[src/rtl/vga_timing.sv]
// vga_timing: raster timing generator (pixel tick, H/V phase FSMs, polarised syncs/blank, DE, line/frame pulses).
// Geometry is shadowed at run start and at each frame end; polarities are applied live.
module vga_timing #(
    parameter int VB_WIDTH = 16,
    parameter int TB_WIDTH = 8
) (
    input  logic                clk_i,
    input  logic                rst_i,
    input  logic                en_i,
    input  logic [7:0]          div_i,
    input  logic                hspol_i,
    input  logic                vspol_i,
    input  logic                blpol_i,
    input  logic [VB_WIDTH-1:0] hvlen_i,
    input  logic [VB_WIDTH-1:0] vvlen_i,
    input  logic [TB_WIDTH-1:0] hfp_i,
    input  logic [TB_WIDTH-1:0] hsn_i,
    input  logic [TB_WIDTH-1:0] hbp_i,
    input  logic [TB_WIDTH-1:0] vfp_i,
    input  logic [TB_WIDTH-1:0] vsn_i,
    input  logic [TB_WIDTH-1:0] vbp_i,
    output logic                pix_tick_o,
    output logic                hsync_o,
    output logic                vsync_o,
    output logic                blank_o,
    output logic                de_o,
    output logic [VB_WIDTH-1:0] pix_x_o,
    output logic [VB_WIDTH-1:0] pix_y_o,
    output logic                line_end_o,
    output logic                frame_end_o
);
    typedef enum logic [2:0] {IDLE, ACTIVE, FP, SYNC, BP} st_e;

    function automatic logic [VB_WIDTH-1:0] lim(st_e s, logic [VB_WIDTH-1:0] vis,
                                                logic [TB_WIDTH-1:0] fp, logic [TB_WIDTH-1:0] sn,
                                                logic [TB_WIDTH-1:0] bp);
        return s == ACTIVE ? vis : s == FP ? VB_WIDTH'(fp) : s == SYNC ? VB_WIDTH'(sn) : VB_WIDTH'(bp);
    endfunction

    function automatic st_e nxt(st_e s);
        return s == ACTIVE ? FP : s == FP ? SYNC : s == SYNC ? BP : ACTIVE;
    endfunction

    st_e                 h_st_q, h_st_d, v_st_q, v_st_d;
    logic [VB_WIDTH-1:0] hcnt_q, hcnt_d, vcnt_q, vcnt_d;
    logic [7:0]          div_cnt_q, div_cnt_d, div_sh_q, div_sh_d;
    logic [VB_WIDTH-1:0] hvl_sh_q, hvl_sh_d, vvl_sh_q, vvl_sh_d;
    logic [TB_WIDTH-1:0] hfp_sh_q, hfp_sh_d, hsn_sh_q, hsn_sh_d, hbp_sh_q, hbp_sh_d;
    logic [TB_WIDTH-1:0] vfp_sh_q, vfp_sh_d, vsn_sh_q, vsn_sh_d, vbp_sh_q, vbp_sh_d;
    logic                run, tick, h_last, v_last, line_end, frame_end, load;
    logic                tick_d, le_d, fe_d, de_d;

    always_comb begin
        run       = h_st_q != IDLE;
        tick      = run && div_cnt_q == div_sh_q;
        h_last    = hcnt_q == lim(h_st_q, hvl_sh_q, hfp_sh_q, hsn_sh_q, hbp_sh_q);
        v_last    = vcnt_q == lim(v_st_q, vvl_sh_q, vfp_sh_q, vsn_sh_q, vbp_sh_q);
        line_end  = tick && h_st_q == BP && h_last;
        frame_end = line_end && v_st_q == BP && v_last;
        // The new frame starts on the reload edge, so it already sees the new geometry.
        load      = en_i && (!run || frame_end);
        div_sh_d  = load ? div_i   : div_sh_q;
        hvl_sh_d  = load ? hvlen_i : hvl_sh_q;
        vvl_sh_d  = load ? vvlen_i : vvl_sh_q;
        hfp_sh_d  = load ? hfp_i   : hfp_sh_q;
        hsn_sh_d  = load ? hsn_i   : hsn_sh_q;
        hbp_sh_d  = load ? hbp_i   : hbp_sh_q;
        vfp_sh_d  = load ? vfp_i   : vfp_sh_q;
        vsn_sh_d  = load ? vsn_i   : vsn_sh_q;
        vbp_sh_d  = load ? vbp_i   : vbp_sh_q;
        h_st_d    = !en_i ? IDLE : !run ? ACTIVE : (tick && h_last) ? nxt(h_st_q) : h_st_q;
        v_st_d    = !en_i ? IDLE : !run ? ACTIVE : (line_end && v_last) ? nxt(v_st_q) : v_st_q;
        hcnt_d    = (!en_i || !run || (tick && h_last)) ? '0 : tick ? hcnt_q + VB_WIDTH'(1) : hcnt_q;
        vcnt_d    = (!en_i || !run || (line_end && v_last)) ? '0 : line_end ? vcnt_q + VB_WIDTH'(1) : vcnt_q;
        div_cnt_d = (!en_i || !run || tick) ? 8'd0 : div_cnt_q + 8'd1;
        tick_d    = h_st_d != IDLE && div_cnt_d == div_sh_d;
        le_d      = tick_d && h_st_d == BP && hcnt_d == lim(h_st_d, hvl_sh_d, hfp_sh_d, hsn_sh_d, hbp_sh_d);
        fe_d      = le_d && v_st_d == BP && vcnt_d == lim(v_st_d, vvl_sh_d, vfp_sh_d, vsn_sh_d, vbp_sh_d);
        de_d      = h_st_d == ACTIVE && v_st_d == ACTIVE;
    end

    always_ff @(posedge clk_i) begin
        if (rst_i) begin
            h_st_q      <= IDLE;
            v_st_q      <= IDLE;
            hcnt_q      <= '0;
            vcnt_q      <= '0;
            div_cnt_q   <= '0;
            div_sh_q    <= '0;
            hvl_sh_q    <= '0;
            vvl_sh_q    <= '0;
            hfp_sh_q    <= '0;
            hsn_sh_q    <= '0;
            hbp_sh_q    <= '0;
            vfp_sh_q    <= '0;
            vsn_sh_q    <= '0;
            vbp_sh_q    <= '0;
            pix_tick_o  <= 1'b0;
            hsync_o     <= 1'b0;
            vsync_o     <= 1'b0;
            blank_o     <= 1'b0;
            de_o        <= 1'b0;
            pix_x_o     <= '0;
            pix_y_o     <= '0;
            line_end_o  <= 1'b0;
            frame_end_o <= 1'b0;
        end else begin
            h_st_q      <= h_st_d;
            v_st_q      <= v_st_d;
            hcnt_q      <= hcnt_d;
            vcnt_q      <= vcnt_d;
            div_cnt_q   <= div_cnt_d;
            div_sh_q    <= div_sh_d;
            hvl_sh_q    <= hvl_sh_d;
            vvl_sh_q    <= vvl_sh_d;
            hfp_sh_q    <= hfp_sh_d;
            hsn_sh_q    <= hsn_sh_d;
            hbp_sh_q    <= hbp_sh_d;
            vfp_sh_q    <= vfp_sh_d;
            vsn_sh_q    <= vsn_sh_d;
            vbp_sh_q    <= vbp_sh_d;
            pix_tick_o  <= tick_d;
            hsync_o     <= (h_st_d == SYNC) ^ hspol_i;
            vsync_o     <= (v_st_d == SYNC) ^ vspol_i;
            blank_o     <= ~de_d ^ blpol_i;
            de_o        <= de_d;
            pix_x_o     <= h_st_d == ACTIVE ? hcnt_d : '0;
            pix_y_o     <= v_st_d == ACTIVE ? vcnt_d : '0;
            line_end_o  <= le_d;
            frame_end_o <= fe_d;
        end
    end
endmodule

[config.mk]
export PLATFORM = asap7
export DESIGN_NAME = vga_timing
export DESIGN_NICKNAME = d
export VERILOG_FILES = /design/src/rtl/vga_timing.sv
export SDC_FILE = /design/constraint.sdc
export NUM_CORES = 1
export LEC_CHECK = 0
export BUFFER_PORTS_ARGS = -buffer_cell BUFx2_ASAP7_75t_R
export CAP_MARGIN = 20
export CELL_PAD_IN_SITES_DETAIL_PLACEMENT = 1
export CELL_PAD_IN_SITES_GLOBAL_PLACEMENT = 1
export CORE_ASPECT_RATIO = 0.75
export CORE_MARGIN = 1
export CORE_UTILIZATION = 35
export CORNER = BC
export CTS_CLUSTER_SIZE = 28
export DETAILED_ROUTE_END_ITERATION = 16
export MAX_ROUTING_LAYER = M5
export PLACE_DENSITY = 0.72
export REMOVE_ABC_BUFFERS = 1
export SLEW_MARGIN = 20
export SYNTH_ARGS = -nofsm -noshare
export SYNTH_HDL_FRONTEND = slang
export SYNTH_SLANG_ARGS = --single-unit
[constraint.sdc]
# times in ps, capacitances in fF
create_clock -name clk_i -period 590 [get_ports clk_i]
set_clock_uncertainty 20 [all_clocks]
set_input_delay 59 -clock clk_i [delete_from_list [all_inputs] [get_ports clk_i]]
set_output_delay 59 -clock clk_i [all_outputs]
set_load 0.5 [all_outputs]
==> results of run 1 <==
[path summary, 6_finish.rpt]
path	from	to	slack, ps	cells after the start
max	h_st_q[0]$_SDFF_PP0_	frame_end_o$_SDFF_PP0_	20	16
min	hvlen_i[6]	hvl_sh_q[6]$_SDFF_PP0_	2	4
max reg2reg	h_st_q[0]$_SDFF_PP0_	frame_end_o$_SDFF_PP0_	20	16
min reg2reg	vfp_sh_q[0]$_SDFF_PP0_	vfp_sh_q[0]$_SDFF_PP0_	26	1
[per-layer routing]
| metal | global-route usage, % | share of wire, % | routed length (um) | up-vias |
|---|---|---|---|---|
| M1 | - | - | - | 4593 |
| M2 | 24.4 | 46 | 1940 | 6762 |
| M3 | 17.3 | 44 | 1860 | 623 |
| M4 | 2.80 | 8.1 | 344 | 99 |
| M5 | 1.83 | 2.4 | 102 | 0 |
| M6 | - | 0 | 0 | 0 |
| M7 | - | 0 | 0 | - |
[metrics by stage]
step / hold WS (ps) / util (%) / setup slack [ps]
2_1_floorplan: 23.1 / - / -128
3_3_place_gp: 25.6 / 37.8 / 34.9
3_5_place_dp: 25.2 / 37.8 / 30.1
4_1_cts: 0.282 / 40.6 / 31.4
5_1_grt: 0.418 / 40.6 / 6.42
6_report: 1.98 / 40.6 / 19.6
[sequential cells by signal (all words and copies together), names as in the netlist, 16 cells and up]
name,cells
hcnt_q,16
hvl_sh_q,16
pix_x_o,16
pix_y_o,16
vcnt_q,16
vvl_sh_q,16
[timing repair]
item | in CTS | in global routing
hold buffers | 52 | 0
hold endpoints to repair | 52 | 0
resized for setup | 0 | 0
[worst min-delay path, stage by stage]
cell	delay, ps
BUFx2	11
NOR2x1	7
AO21x1	12
NOR2x1	7
[kinds of logic after synthesis]
group,Yosys count,synth area share [%]
buffers and inverters,199,7.74
and+or+nand+nor,527,31.3
xor gates and xnor gates,88,8.98
DFF,173,31.9
AOI/OAI and AO/OA,263,20.1
[placed cells by master (no fill, tap or decap), types with 10 or more instances in the layout]
cell,count
OAI21x1,24
AOI211x1,11
OA211x2,54
DFFHQNx1,173
AND4x1,19
BUFx3,23
NOR3x1,18
OA21x2,28
OR4x1,42
XNOR2x2,39
BUFx2,185
XOR2x2,44
OR2x2,25
AND3x1,79
INVx1,104
AO21x1,60
OR3x1,50
AOI21x1,28
BUFx16f,16
OA222x2,10
AND2x2,112
NOR2x1,69
NAND2x1,90
[where the power goes]
group / leakage, nW / total, mW / internal [mW] / switching, mW
combinational: 81.6 / 0.208 / 0.107 / 0.101
sequential: 28.2 / 0.479 / 0.463 / 0.0157
clock: 8.45 / 0.605 / 0.404 / 0.200
total: 118 / 1.29 / 0.974 / 0.317
[area by class of cell]
type / instances / area [sq um]
Fill cell: 2696 / 263
Clock inverter: 3 / 0.277
Multi-Input combinational cell: 878 / 95.4
Inverter: 111 / 4.97
Tap cell: 134 / 3.91
Clock buffer: 27 / 8.18
Timing Repair Buffer: 212 / 16.4
Sequential cell: 173 / 50.4
==> reports/results.ini, run 1 <==
[run_status]
status = finished, final reports clean

[clock_network]
cts_made_buffers = 17
clockBufferDepth = 2
cts_tree = built
postCtsSetupBuffers = 0
clock-sinks = 173
clkLatencyLatePin_ps = 63
path_clk_slew_ps = 13
htree_levels = 4
cts_root_buf = BUFx8

[yosys]
ys_warn_count = 1
syn_avg_cell_area_sq_um = 0.126
ys_top_cells_by_area = DFFHQNx1 (32%), AND2x2 (6.2%), NAND2x1 (5.0%), XOR2x2 (4.5%), AND3x1 (4.4%)
yosys_most_used_dff = DFFHQNx1
synth_async_sr_flop_share_pct = 0
yosysSeqAreaShare_pct = 31.9
synth.distinct_cells = 47
synthTopCellsByCount = DFFHQNx1 (173), AND2x2 (112), INVx1 (105)
synth_cells = 1250
yosysMostFrequentCell = DFFHQNx1
ys_seq_elements = 173
syn-cell-area_sq_um = 158
synth_top_area_cell = DFFHQNx1
yosysTopAreaCellShare_pct = 31.9

[sta]
setup-tns-final_ps = 0
final_hold_viol_count = 0
setup_viol = 0
finalMaxSlewViolations = 0
tightestPinTransition_ps = 229
period_minus_slack_ps = 570
rsz0062_at_grt = false
min_period_over_period_pct = 96.7
max_slew_margin_pct = 28.4
fmax_ghz = 1.75

[route]
vias_per_cell = 7.85
drtPass1Iterations = 4
post_drt_wl_per_cell_um = 2.76
ant_nets = 0
drc = 0
drt_iter0_markers = 193
num_vias = 12100
routed_wl_um = 4250

[die]
start_util_pct = 35.7
die_area_sq_um = 541
core-area_sq_um = 443
die_w_um = 26.5
num_rows = 67
die_h_um = 20.4
ioPinCount = 133

[placement]
dp_hpwl_um = 3170
placed_area_sq_um = 167
port_buffers = 132
place.gp.congestion = 0.631
place_inst = 1456

[cells_and_area]
fin_cells = 1538
fin_area_sq_um = 180
post_route_cells_drive_above_1_share_pct = 41.8
antennaDiodeCount = 0
syn_to_final_growth_pct = 13.6
nets = 1487

[worst_setup_path]
crit_chain = BUFx3 -> OR3x1 -> OA222x2 -> XNOR2x2 -> OR5x1 -> OR3x1 -> OA21x2 -> BUFx6f -> BUFx6f -> NOR2x1 -> AO21x1 -> XNOR2x2 -> AO22x1 -> AOI211x1 -> AND5x1 -> AND5x2
critPathBufInv = 3
max_stage_delay_ps = 66
cpMaxStageDelayCell = DFFHQNx1
critPathKind = reg -> reg
end_kind = register
cp.arrival_ps = 602
cp_top_family = simple AND/OR/NAND/NOR gates
startpoint_type = register
critical_path_required_ps = 621
crit_fanout = 19

[grt]
grt_pass1_vias = 11400
track_usage_pct = 12.3
grt_pass1_wl_um = 6350
grt_max_degree = 71
grt_overflow_total = 0

[power_and_ir_drop]
power_density_nw_per_um2 = 7190
vdd_drop_max_mv = 2.66
total_power_mw = 1.29
leakage_nw = 118

[hold_path]
hold_path_class = in -> reg

[run]
maxCapViolCount = 0

(Power assumes the default switching activity.)
==> inputs of run 2 (changes only) <==
- CTS_BUF_LIST: default -> BUFx8_ASAP7_75t_R
- PLACE_DENSITY: 0.72 -> default
- PLACE_DENSITY_LB_ADDON: default -> 0.08
==> reports/results.ini, run 2 (same netlist as run 1, synthesis figures left out) <==
[run_status]
status = finished, final reports clean  ; unchanged

[placement]
place.gp.congestion = 0.633  ; was 0.631
dp_hpwl_um = 3280  ; was 3170 um
port_buffers = 132  ; unchanged

[worst_setup_path]
crit_fanout = 19  ; unchanged
ff2ff_path_depth = 16  ; unchanged
critical_path_required_ps = 612  ; was 621 ps
r2r_start = v_st_q[0]$_SDFF_PP0_  ; was h_st_q[0]$_SDFF_PP0_
cp.arrival_ps = 563  ; was 602 ps
r2r_slack_ps = 49  ; was 20 ps
startpoint_type = register  ; unchanged
end_kind = register  ; unchanged
critPathKind = reg -> reg  ; unchanged
r2r-end = frame_end_o$_SDFF_PP0_  ; unchanged

[route]
drt_iter0_markers = 190  ; was 193
post_drt_wl_per_cell_um = 2.92  ; was 2.76 um
drtPass1Iterations = 4  ; unchanged
num_vias = 11700  ; was 12,100
drc = 0  ; unchanged
ant_nets = 0  ; unchanged
vias_per_cell = 7.83  ; was 7.85
routed_wl_um = 4350  ; was 4250 um

[clock_network]
holdBufCountCts = 2  ; was 52
cts_root_buf = BUFx8  ; unchanged
postCtsSetupBuffers = 0  ; unchanged
path_clk_slew_ps = 16  ; was 13 ps
clkLatencyLatePin_ps = 52  ; was 63 ps
clockBufferDepth = 2  ; unchanged
cts_tree = built  ; unchanged
cts_made_buffers = 17  ; unchanged
htree_levels = 4  ; unchanged
cts_resized = 0  ; unchanged
clock-sinks = 173  ; unchanged

[sta]
setup-tns-final_ps = 0  ; unchanged
setup_viol = 0  ; unchanged
min_period_over_period_pct = 91.8  ; was 96.7%
fmax_ghz = 1.85  ; was 1.75 GHz
finalMaxSlewViolations = 0  ; unchanged
final_hold_viol_count = 0  ; unchanged
rsz0062_at_grt = false  ; unchanged
max_slew_margin_pct = 61.0  ; was 28.4%
tightestPinTransition_ps = 125  ; was 229 ps
period_minus_slack_ps = 541  ; was 570 ps

[die]
core-area_sq_um = 443  ; unchanged
die_h_um = 20.4  ; unchanged
die_w_um = 26.5  ; unchanged
start_util_pct = 35.7  ; unchanged
die_area_sq_um = 541  ; unchanged
num_rows = 67  ; unchanged
ioPinCount = 133  ; unchanged

[cells_and_area]
final_util_pct = 38.9  ; was 40.6%
nets = 1442  ; was 1,487
regArea_sq_um = 50.4  ; unchanged
syn_to_final_growth_pct = 8.82  ; was 13.6%
layout_commonest_cell = DFFHQNx1  ; was BUFx2
antennaDiodeCount = 0  ; unchanged
multi_input_area_sq_um = 95.4  ; unchanged
n_fill_cell = 2684  ; was 2,696
post_route_cells_drive_above_1_share_pct = 39.6  ; was 41.8%
final_cell_mix = DFFHQNx1 (173), BUFx2 (134), AND2x2 (112)  ; was BUFx2 (185), DFFHQNx1 (173), AND2x2 (112)

[grt]
grt_max_degree = 101  ; was 71
track_usage_pct = 12.6  ; was 12.3%
grt_pass1_vias = 10800  ; was 11,400
grt_pass1_wl_um = 6380  ; was 6350 um
grt_overflow_total = 0  ; unchanged

[hold_path]
min_path_cells = 3  ; was 4
hold_path_class = in -> reg  ; unchanged
holdPathEnd = hsn_sh_q[3]$_SDFF_PP0_  ; was hvl_sh_q[6]$_SDFF_PP0_
hp-start = hsn_i[3]  ; was hvlen_i[6]

[power_and_ir_drop]
pwr-share-comb_pct = 20.1  ; was 16.1%
power_density_nw_per_um2 = 5790  ; was 7190 nW/um^2
clockPowerShare_pct = 31.9  ; was 46.8%
p_sw_uw = 280  ; was 317 uW
p_sw_share_pct = 28.2  ; was 24.5%
p_int_uw = 715  ; was 974 uW
vdd_drop_max_mv = 1.59  ; was 2.66 mV
pwr-share-seq_pct = 47.9  ; was 37.1%
leakage_nw = 112  ; was 118 nW

[run]
maxCapViolCount = 0  ; unchanged

[run 2: changes by cell type in the layout (fill, tap and decap cells not counted), sizes merged]
cell  delta
BUF     -53
INV      +8
[run 2: metrics by stage]
step / instance area [sq um] / setup WS, ps / power [mW] / hold slack [ps] / std cells
5_1_grt: 172 / 34.9 / 1.03 / 0.290 / 1493
6_report: 172 / 48.6 / 0.995 / 4.17 / 1493
3_5_place_dp: 168 / 52.3 / 0.691 / 25.4 / 1460
3_3_place_gp: 168 / 51.5 / 0.691 / 25.2 / 1460
4_1_cts: 172 / 53.4 / 1.00 / 0.406 / 1492
2_1_floorplan: 151 / -128 / 0.647 / 23.1 / 1162
[run 2: area by class of cell]
type	instances	share of cell area (%)
clock inverter	11	0.390
sequential	173	29.3
multi-input combinational	878	55.5
timing repair buffer	167	7.73
inverter	111	2.89
tap	134	2.27
clock buffer	19	1.93
[run 2: how the worst max path moves through the flow]
stage	startpoint	to	slack, ps
4_1_cts	v_st_q[0]$_SDFF_PP0_	frame_end_o$_SDFF_PP0_	53
3_3_place_gp	v_st_q[0]$_SDFF_PP0_	frame_end_o$_SDFF_PP0_	51
2_1_floorplan	h_st_q[2]$_SDFF_PP0_	frame_end_o$_SDFF_PP0_	-128
6_report	v_st_q[0]$_SDFF_PP0_	frame_end_o$_SDFF_PP0_	49
3_5_place_dp	v_st_q[0]$_SDFF_PP0_	frame_end_o$_SDFF_PP0_	52
5_1_grt	v_st_q[0]$_SDFF_PP0_	frame_end_o$_SDFF_PP0_	35
[run 2: power groups by stage]
stage | Sequential, mW | Clock (mW) | Combinational (mW)
3_5_place_dp | 0.491 | 0 | 0.199
2_1_floorplan | 0.489 | 0 | 0.158
4_1_cts | 0.477 | 0.325 | 0.200
3_3_place_gp | 0.491 | 0 | 0.199
5_1_grt | 0.478 | 0.338 | 0.210
6_report | 0.477 | 0.318 | 0.200
[run 2: metal layers]
layer | wire [um] | GRT usage (%)
M2 | 2160 | 26.1
M3 | 1830 | 16.9
M4 | 251 | 2.53
M5 | 108 | 2.09
M6 | 0 | -
M7 | 0 | -
[run 2: worst max-delay path, cell delays in order, from the launching register on]
cell      delay, ps
DFFHQNx1         63
BUFx3            34
NAND2x1          17
OA21x2           17
OA222x2          26
XNOR2x2          25
OR4x2            41
OR4x1            32
OA21x2           36
BUFx6f           27
NOR2x1           16
OA33x2           22
AND4x1           26
AND5x2           29
AND3x1           22
AND4x2           30
AND5x2           24
==> inputs of run 3 (changes only) <==
- CORE_MARGIN: 1 -> 2
- SLEW_MARGIN: 20 -> default
==> reports/results.ini, run 3 (same netlist as run 1, synthesis figures left out) <==
[clock_network]
clockBufferDepth = 2  ; unchanged
htree_levels = 4  ; unchanged
postCtsSetupBuffers = 0  ; unchanged
clock-sinks = 173  ; unchanged
cts_resized = 0  ; unchanged
cts_tree = built  ; unchanged
path_clk_slew_ps = 17  ; was 16 ps
cts_made_buffers = 17  ; unchanged
clkLatencyLatePin_ps = 52  ; about the same
cts_root_buf = BUFx8  ; unchanged

[worst_setup_path]
critPathKind = reg -> reg  ; unchanged
end_kind = register  ; unchanged
cp.arrival_ps = 577  ; was 563 ps
critical_path_required_ps = 613  ; was 612 ps
crit_fanout = 41  ; was 19
startpoint_type = register  ; unchanged

[grt]
track_usage_pct = 10.9  ; was 12.6%
grt_pass1_vias = 10800  ; about the same
grt_overflow_total = 0  ; unchanged
grt_pass1_wl_um = 6610  ; was 6380 um
grt_max_degree = 69  ; was 101

[power_and_ir_drop]
vdd_drop_max_mv = 1.71  ; was 1.59 mV
p_sw_share_pct = 29.8  ; was 28.2%
p_sw_uw = 299  ; was 280 uW
leakage_nw = 111  ; was 112 nW
pwr-share-seq_pct = 47.5  ; was 47.9%
clockPowerShare_pct = 32.6  ; was 31.9%
total_power_mw = 1.00  ; was 995 uW
power_density_nw_per_um2 = 5850  ; was 5790 nW/um^2
pwr-share-comb_pct = 19.9  ; was 20.1%
p_int_uw = 704  ; was 715 uW

[sta]
whs_ps = 3.59  ; was 4.17 ps
min_period_over_period_pct = 93.8  ; was 91.8%
max_slew_margin_pct = 46.3  ; was 61.0%
rsz0062_at_grt = false  ; unchanged
final_hold_viol_count = 0  ; unchanged
tightestPinTransition_ps = 172  ; was 125 ps
fmax_ghz = 1.81  ; was 1.85 GHz
setup_viol = 0  ; unchanged
finalMaxSlewViolations = 0  ; unchanged
period_minus_slack_ps = 554  ; was 541 ps
setup-tns-final_ps = 0  ; unchanged

[cells_and_area]
multi_input_area_sq_um = 95.4  ; unchanged
post_route_cells_drive_above_1_share_pct = 39.7  ; was 39.6%
final_cell_mix = DFFHQNx1 (173), BUFx2 (134), AND2x2 (112)  ; unchanged
antennaDiodeCount = 0  ; unchanged
nets = 1436  ; was 1,442
n_fill_cell = 2681  ; was 2,684
layout_commonest_cell = DFFHQNx1  ; unchanged
syn_to_final_growth_pct = 8.46  ; was 8.82%
regArea_sq_um = 50.4  ; unchanged
fin_cells = 1489  ; was 1,493

[die]
num_rows = 67  ; unchanged
die_h_um = 22.4  ; was 20.4 um
die_area_sq_um = 639  ; was 541 sq um
start_util_pct = 35.7  ; unchanged
core-area_sq_um = 443  ; unchanged
die_w_um = 28.5  ; was 26.5 um
ioPinCount = 133  ; unchanged

[route]
drt_iter0_markers = 233  ; was 190
ant_nets = 0  ; unchanged
routed_wl_um = 4530  ; was 4350 um
vias_per_cell = 7.95  ; was 7.83
route.m4.wl_um = 354  ; was 251 um
drc = 0  ; unchanged
num_vias = 11800  ; was 11,700
route.m3.wl_um = 1860  ; was 1830 um
wirelength_m2_um = 2180  ; was 2160 um
drtPass1Iterations = 4  ; unchanged
post_drt_wl_per_cell_um = 3.04  ; was 2.92 um

[placement]
place_inst = 1455  ; was 1,460
place.gp.congestion = 0.671  ; was 0.633
port_buffers = 132  ; unchanged
dp_hpwl_um = 3430  ; was 3280 um

[run_status]
status = finished, final reports clean  ; unchanged

[run]
maxCapViolCount = 0  ; unchanged

[hold_path]
hold_path_class = in -> reg  ; unchanged

run 3: cell count changes in the layout (fill, tap and decap cells not counted), moves of 2 or more:
cell	change
INVx2	+2
INVx3	+2
BUFx8	-2
BUFx6f	-3
BUFx3	-2
INVx1	-4
run 3: through the flow:
| step | util [%] | setup WS (ps) | cell area (sq um) |
|---|---|---|---|
| 3_5_place_dp | 37.7 | 46.2 | 167 |
| 6_report | 38.7 | 36.3 | 171 |
| 3_3_place_gp | 37.7 | 46.6 | 167 |
| 5_1_grt | 38.7 | 27.9 | 171 |
| 2_1_floorplan | - | -128 | 151 |
| 4_1_cts | 38.7 | 46.0 | 171 |
run 3: repair_timing:
action	4_1_cts	5_1_grt
hold endpoints to repair	2	0
endpoints found under the setup margin	0	0
hold buffers	2	0
run 3: area by class of cell:
type                            count  area share (%)
Sequential cell                   173            29.4
Timing Repair Buffer              161            7.21
Clock inverter                     15           0.808
Multi-Input combinational cell    878            55.6
Tap cell                          134            2.28
Inverter                          111            2.90
Clock buffer                       17            1.74
run 3: routing by layer:
metal	part of all wire, %	global-route usage [%]	up-vias
M1	-	-	4492
M4	7.8	2.72	100
M2	48	21.9	6653
M6	0	-	0
M5	3.1	2.15	0
M7	0	-	-
M3	41	14.2	595
run 3: critical path, stage by stage (launching register included):
cell	delay, ps
DFFHQNx1	56
BUFx3	30
OR3x1	38
OA222x2	34
XNOR2x2	21
OR5x1	38
OR3x1	44
OA21x2	31
BUFx6f	19
AND2x2	34
OA33x2	29
AO21x1	17
XOR2x2	24
AND3x1	22
AND4x2	30
AND5x2	24
run 3: path summary, 6_finish.rpt:
check	start	endpoint	slack [ps]	depth (start not counted)
max	h_st_q[0]$_SDFF_PP0_	frame_end_o$_SDFF_PP0_	36	15
min	vvlen_i[6]	vvl_sh_q[6]$_SDFF_PP0_	4	3
max reg2reg	h_st_q[0]$_SDFF_PP0_	frame_end_o$_SDFF_PP0_	36	15
min reg2reg	vfp_sh_q[0]$_SDFF_PP0_	vfp_sh_q[0]$_SDFF_PP0_	26	1
run 3: power by group through the flow:
| stage | logic [mW] | clock network, mW | registers [mW] |
|---|---|---|---|
| detailed placement | 0.199 | 0 | 0.491 |
| global route | 0.209 | 0.345 | 0.477 |
| finish | 0.199 | 0.327 | 0.476 |
| floorplan | 0.158 | 0 | 0.489 |
| CTS | 0.200 | 0.332 | 0.477 |
| global placement | 0.199 | 0 | 0.491 |
